===== src/rtl/seq_pattern_tx.sv =====
// seq_pattern_tx
// Serializes a WIDTH-bit pattern MSB first onto Dout after a valid/ready
// handshake, counts the 1 bits sent and pulses Done for one cycle at the end
// of each transfer.
// Optional feature: define SEQ_PATTERN_TX_PARITY_EN to append one even-parity
// bit (XOR of the captured pattern) after the last data bit.
// All outputs are registered. Each register is loaded with the value its
// output must carry in the state being entered.
module seq_pattern_tx #(
    parameter int WIDTH = 8
) (
    input  logic                           Clock,
    input  logic                           Reset,
    input  logic                           Load_valid,
    input  logic [WIDTH-1:0]               Pattern,
    output logic                           Load_ready,
    output logic                           Dout,
    output logic                           Busy,
    output logic                           Done,
    output logic [$clog2(WIDTH+1)-1:0]     Ones_count
);

    localparam int CW = $clog2(WIDTH + 1);
    localparam logic [CW-1:0] CNT_ONE  = {{(CW-1){1'b0}}, 1'b1};
    localparam logic [CW-1:0] CNT_FULL = CW'(WIDTH);

    typedef enum logic [1:0] {
        ST_IDLE   = 2'd0,
        ST_SHIFT  = 2'd1,
        ST_DONE   = 2'd2
`ifdef SEQ_PATTERN_TX_PARITY_EN
        ,
        ST_PARITY = 2'd3
`endif
    } state_t;

    state_t           state_r;
    // Holds the data bits still to be sent after the one currently on Dout.
    logic [WIDTH-2:0] shift_r;
    logic [CW-1:0]    cnt_r;
    logic [CW-1:0]    ones_r;
    logic             dout_r;
    logic             busy_r;
    logic             done_r;
    logic             ready_r;
`ifdef SEQ_PATTERN_TX_PARITY_EN
    logic             parity_r;

    // Even parity over a full pattern word.
    function automatic logic even_parity(input logic [WIDTH-1:0] data);
        return ^data;
    endfunction
`endif

    assign Load_ready = ready_r;
    assign Dout       = dout_r;
    assign Busy       = busy_r;
    assign Done       = done_r;
    assign Ones_count = ones_r;

    // Transfer FSM together with the shift register, bit counter, ones counter and outputs.
    always_ff @(posedge Clock or posedge Reset) begin
        if (Reset) begin
            state_r  <= ST_IDLE;
            shift_r  <= '0;
            cnt_r    <= '0;
            ones_r   <= '0;
            dout_r   <= 1'b0;
            busy_r   <= 1'b0;
            done_r   <= 1'b0;
            ready_r  <= 1'b1;
`ifdef SEQ_PATTERN_TX_PARITY_EN
            parity_r <= 1'b0;
`endif
        end else begin
            case (state_r)
                ST_IDLE: begin
                    if (Load_valid && ready_r) begin
                        // The MSB goes straight to Dout so it is visible in the
                        // first cycle after the handshake edge.
                        shift_r  <= Pattern[WIDTH-2:0];
                        dout_r   <= Pattern[WIDTH-1];
                        cnt_r    <= CNT_FULL;
                        ones_r   <= '0;
                        busy_r   <= 1'b1;
                        done_r   <= 1'b0;
                        ready_r  <= 1'b0;
`ifdef SEQ_PATTERN_TX_PARITY_EN
                        parity_r <= even_parity(Pattern);
`endif
                        state_r  <= ST_SHIFT;
                    end else begin
                        dout_r   <= 1'b0;
                        busy_r   <= 1'b0;
                        done_r   <= 1'b0;
                        ready_r  <= 1'b1;
                        state_r  <= ST_IDLE;
                    end
                end

                ST_SHIFT: begin
                    shift_r <= shift_r << 1;
                    cnt_r   <= cnt_r - CNT_ONE;
                    ones_r  <= ones_r + {{(CW-1){1'b0}}, dout_r};
                    if (cnt_r == CNT_ONE) begin
`ifdef SEQ_PATTERN_TX_PARITY_EN
                        dout_r  <= parity_r;
                        busy_r  <= 1'b1;
                        done_r  <= 1'b0;
                        state_r <= ST_PARITY;
`else
                        dout_r  <= 1'b0;
                        busy_r  <= 1'b0;
                        done_r  <= 1'b1;
                        state_r <= ST_DONE;
`endif
                    end else begin
                        dout_r  <= shift_r[WIDTH-2];
                        busy_r  <= 1'b1;
                        done_r  <= 1'b0;
                        state_r <= ST_SHIFT;
                    end
                    ready_r <= 1'b0;
                end

`ifdef SEQ_PATTERN_TX_PARITY_EN
                ST_PARITY: begin
                    dout_r  <= 1'b0;
                    busy_r  <= 1'b0;
                    done_r  <= 1'b1;
                    ready_r <= 1'b0;
                    state_r <= ST_DONE;
                end
`endif

                ST_DONE: begin
                    // Ones_count keeps its final value until the next handshake.
                    dout_r  <= 1'b0;
                    busy_r  <= 1'b0;
                    done_r  <= 1'b0;
                    ready_r <= 1'b1;
                    state_r <= ST_IDLE;
                end

                default: begin
                    shift_r <= '0;
                    cnt_r   <= '0;
                    dout_r  <= 1'b0;
                    busy_r  <= 1'b0;
                    done_r  <= 1'b0;
                    ready_r <= 1'b1;
                    state_r <= ST_IDLE;
                end
            endcase
        end
    end

endmodule

===== config.mk =====
export PLATFORM = ihp-sg13g2
export DESIGN_NAME = seq_pattern_tx
export DESIGN_NICKNAME = d
export VERILOG_FILES = /design/src/rtl/seq_pattern_tx.sv
export SDC_FILE = /design/constraint.sdc
export NUM_CORES = 1
export LEC_CHECK = 0
export BUFFER_PORTS_ARGS = -buffer_cell sg13g2_buf_2
export CORE_AREA = 25 25 88 91
export DETAILED_ROUTE_END_ITERATION = 8
export DIE_AREA = 0 0 113 116
export PLACE_DENSITY = 0.74
export SKIP_LAST_GASP = 1
export SYNTH_ARGS = -nofsm -noshare
export SYNTH_HDL_FRONTEND = slang
export SYNTH_SLANG_ARGS = --single-unit
export TNS_END_PERCENT = 5

===== constraint.sdc =====
create_clock -name Clock -period 0.9 [get_ports Clock]
set_clock_uncertainty 0.15 [all_clocks]
set_input_delay 0.09 -clock Clock [delete_from_list [all_inputs] [get_ports Clock]]
set_output_delay 0.09 -clock Clock [all_outputs]
set_load 0.05 [all_outputs]

==> results by group <==
Detailed routing
  – Vias per inst: 5.53
  – Final ANT Viol Nets: 0
  – Vias after detailed routing: 862
  – WL/cell: 21.6 µm
  – Final WL: 3370 µm
  – DRT Pass-1 Iters: 4
  – Detailed Route Iter0 Violations: 94
  – DRC Markers: 0

Timing
  – Min Tclk post-route: 0.965 ns
  – Worst-Margin Slew: 0.156 ns
  – Slew HR: 93.8%
  – RSZ-0062 raised after global routing: true
  – Final hold viol count: 0
  – Max Fclk: 1040 MHz
  – Max-fanout violation count: 0
  – Final slew viol count: 0
  – Setup ws final: -0.0645 ns
  – Setup TNS: -0.485 ns
  – Final setup viols: 19
  – Hold slack final: 0.0324 ns
  – Tcrit/Tclk final: 107%

Place
  – Placer Congestion: 0.501
  – PortBufs: 18
  – Place WS: -0.0615 ns
  – Final HPWL DP: 2470 µm
  – Dpl cell area: 0.00200 mm²

GRT
  – Total gr overflow: 0
  – Initial antenna violation count: 0
  – Vias in the first global route: 838
  – Largest net degree at the start of global routing: 9
  – Gr usage total: 3.80%
  – First-pass GRT wire length: 5340 µm

Setup path
  – Crit Path Category: register to register
  – Crit-path cells: buf_8 -> buf_16 -> mux2_1 -> nand2_2 -> o21ai_1
  – Endpoint type of the worst setup path: register
  – CP Max Fanout: 8
  – Reg2Reg Depth: 5
  – Crit path launch type: register
  – Buf/Inv on CP: 2
  – Largest delay share family, worst path: flip-flops
  – Critical Path Max Stage Delay: 0.22 ns
  – CP max stage cell: dfrbpq_2
  – Worst EP required: 0.81 ns
  – CP Depth: 5
  – Worst path arrival time: 0.88 ns

Clock tree
  – Num CTS Buffers: 5
  – CTS max path bufs: 2
  – Skew-Pair Late Insertion Delay: 0.19 ns
  – Clock-pin slew on the worst setup and hold paths: 0.06 ns
  – H-tree Lvls: 2
  – Sink Count: 19
  – CTS tree: built
  – Root Driver: buf_2

Die
  – N_taps: 0
  – Die span in x: 113 µm
  – Row Count: 17
  – Die area: 0.0131 mm²
  – Height of the chip: 116 µm
  – Starting Density: 42.2%
  – # IOs: 19
  – Core area: 0.00401 mm²

Cells and area
  – Post-route cell area: 0.00228 mm²
  – Fillers: 213
  – Post-synthesis to final-layout area growth: 34.8%
  – Layout Nets: 166
  – # diodes: 0
  – Share of cells above drive strength 1: 31.4%

Worst hold path
  – Hold Path Stages: 4
  – Hold Path Class: primary input to register

Yosys
  – Synthesized area: 0.00169 mm²
  – Largest area contributor in the netlist: dfrbpq_1
  – Mapped Cells: 97
  – Mean area per synthesized cell: 17.4 µm²
  – Register area share after synthesis: 55.0%
  – Yosys warnings: 1
  – Synth cell types: 21
  – Synth Register Bits: 19
  – Syn nets: 108
  – Largest cells by area after synthesis: dfrbpq_1 (55%), o21ai_1 (9.1%), mux2_1 (6.4%), nand2_1 (6.0%), a21oi_1 (4.8%)
  – Synth top area share: 55.0%

Outcome
  – Failing checks: negative setup slack
  – Outcome: finished with violations

Power and ir drop
  – Design Power: 0.00372 W
  – Pwr Density: 1630 mW/mm²
  – P_leak: 124 nW
  – Peak VDD IR: 14.8 mV

Flow run
  – Max-cap viol count: 0
==> power by group <==
part / switching [W] / total, W / internal [W]
Clock: 0.000181 / 0.000320 / 0.000138
Combinational: 0.000819 / 0.00159 / 0.000771
Sequential: 0.000170 / 0.00181 / 0.00164
Total: 0.00117 / 0.00372 / 0.00255
==> cell usage after synthesis <==
cell type and n:
inv_1 8, nand2b_2 1, nand3b_1 2, nor3_1 1
mux2_1 6, and3_1 1, nor4_1 1, a21oi_2 1
nand3_1 2, nor2b_2 2, nor2_1 6, o21ai_1 17
a21oi_1 9, inv_2 1, buf_8 2, a21o_1 1
and2_1 1, nand2b_1 1, nand2_1 14, dfrbpq_1 19
a22oi_1 1
==> cell families after synthesis <==
| kind of cell | after synthesis | synth area share, % |
|---|---|---|
| mux | 6 | 6.44 |
| simple gates | 32 | 16.5 |
| compound gates | 29 | 16.2 |
| buf+inv | 11 | 5.79 |
| flops | 19 | 55.0 |
==> worst paths after layout <==
kind | start | to | slack (ns)
max in group asynchronous | Reset | shift_r[6]$_DFFE_PP0P_ | 0.43
min in group asynchronous | Reset | Load_ready$_DFF_PP1_ | 0.12
min reg2reg | shift_r[1]$_DFFE_PP0P_ | shift_r[1]$_DFFE_PP0P_ | 0.15
min | Pattern[1] | shift_r[1]$_DFFE_PP0P_ | 0.03
max reg2reg | state_r[0]$_DFF_PP0_ | shift_r[2]$_DFFE_PP0P_ | -0.06
max | state_r[0]$_DFF_PP0_ | shift_r[2]$_DFFE_PP0P_ | -0.06
==> per-layer routing <==
metal | wire, µm | global-route usage (%) | up-vias
Metal5 | 0 | 0 | -
Metal4 | 136 | 0 | 0
Metal3 | 1190 | 4.76 | 29
Metal2 | 2040 | 11.1 | 375
Metal1 | - | - | 458
==> tightest hold or removal path: cells and delay by family <==
kind,cells,cell delay (ns)
AOI/OAI and AO/OA,1,0.05
buffers and inverters,1,0.06
muxes,1,0.11
and+or+nand+nor,1,0.04
==> cell usage in the layout, fill, tap and decap left out, drive strengths merged, types with 6 or more instances in the layout <==
cell type | Yosys | layout
dfrbpq | 19 | 19
nor2 | 6 | 6
buf | 2 | 58
nand2 | 14 | 14
a21oi | 10 | 10
inv | 9 | 10
o21ai | 17 | 17
mux2 | 6 | 6
==> state kept, by name (all words and copies together), names as in the netlist <==
signal / cells
state_r: 1
shift_r: 7
Dout: 1
Load_ready: 1
Done: 1
cnt_r: 4
Ones_count: 4
==> area by class of cell <==
| class | count | area [µm²] | share of cell area (%) |
|---|---|---|---|
| inverter | 9 | 54.4 | 2.39 |
| clock buffer | 7 | 59.9 | 2.63 |
| multi-input combinational | 67 | 688 | 30.2 |
| sequential | 19 | 942 | 41.3 |
| clock inverter | 1 | 5.44 | 0.239 |
| timing repair buffer | 53 | 530 | 23.2 |
==> timing repair <==
| item | in CTS | in global routing |
|---|---|---|
| hold endpoints to repair | 2 | 0 |
| hold buffers | 2 | 0 |
| resized for setup | 1 | 5 |
| setup buffers | 6 | 8 |
| endpoints found under the setup margin | 20 | 22 |
| pin swaps | 2 | 8 |
==> through the flow <==
| stage | std cells | util, % |
|---|---|---|
| after floorplan | 97 | - |
| after global placement | 132 | 50.0 |
| after CTS | 148 | 53.8 |
| after global routing | 156 | 56.8 |
| after detailed placement | 132 | 50.0 |
| final | 156 | 56.8 |
Power figures use the tool's default switching activity.
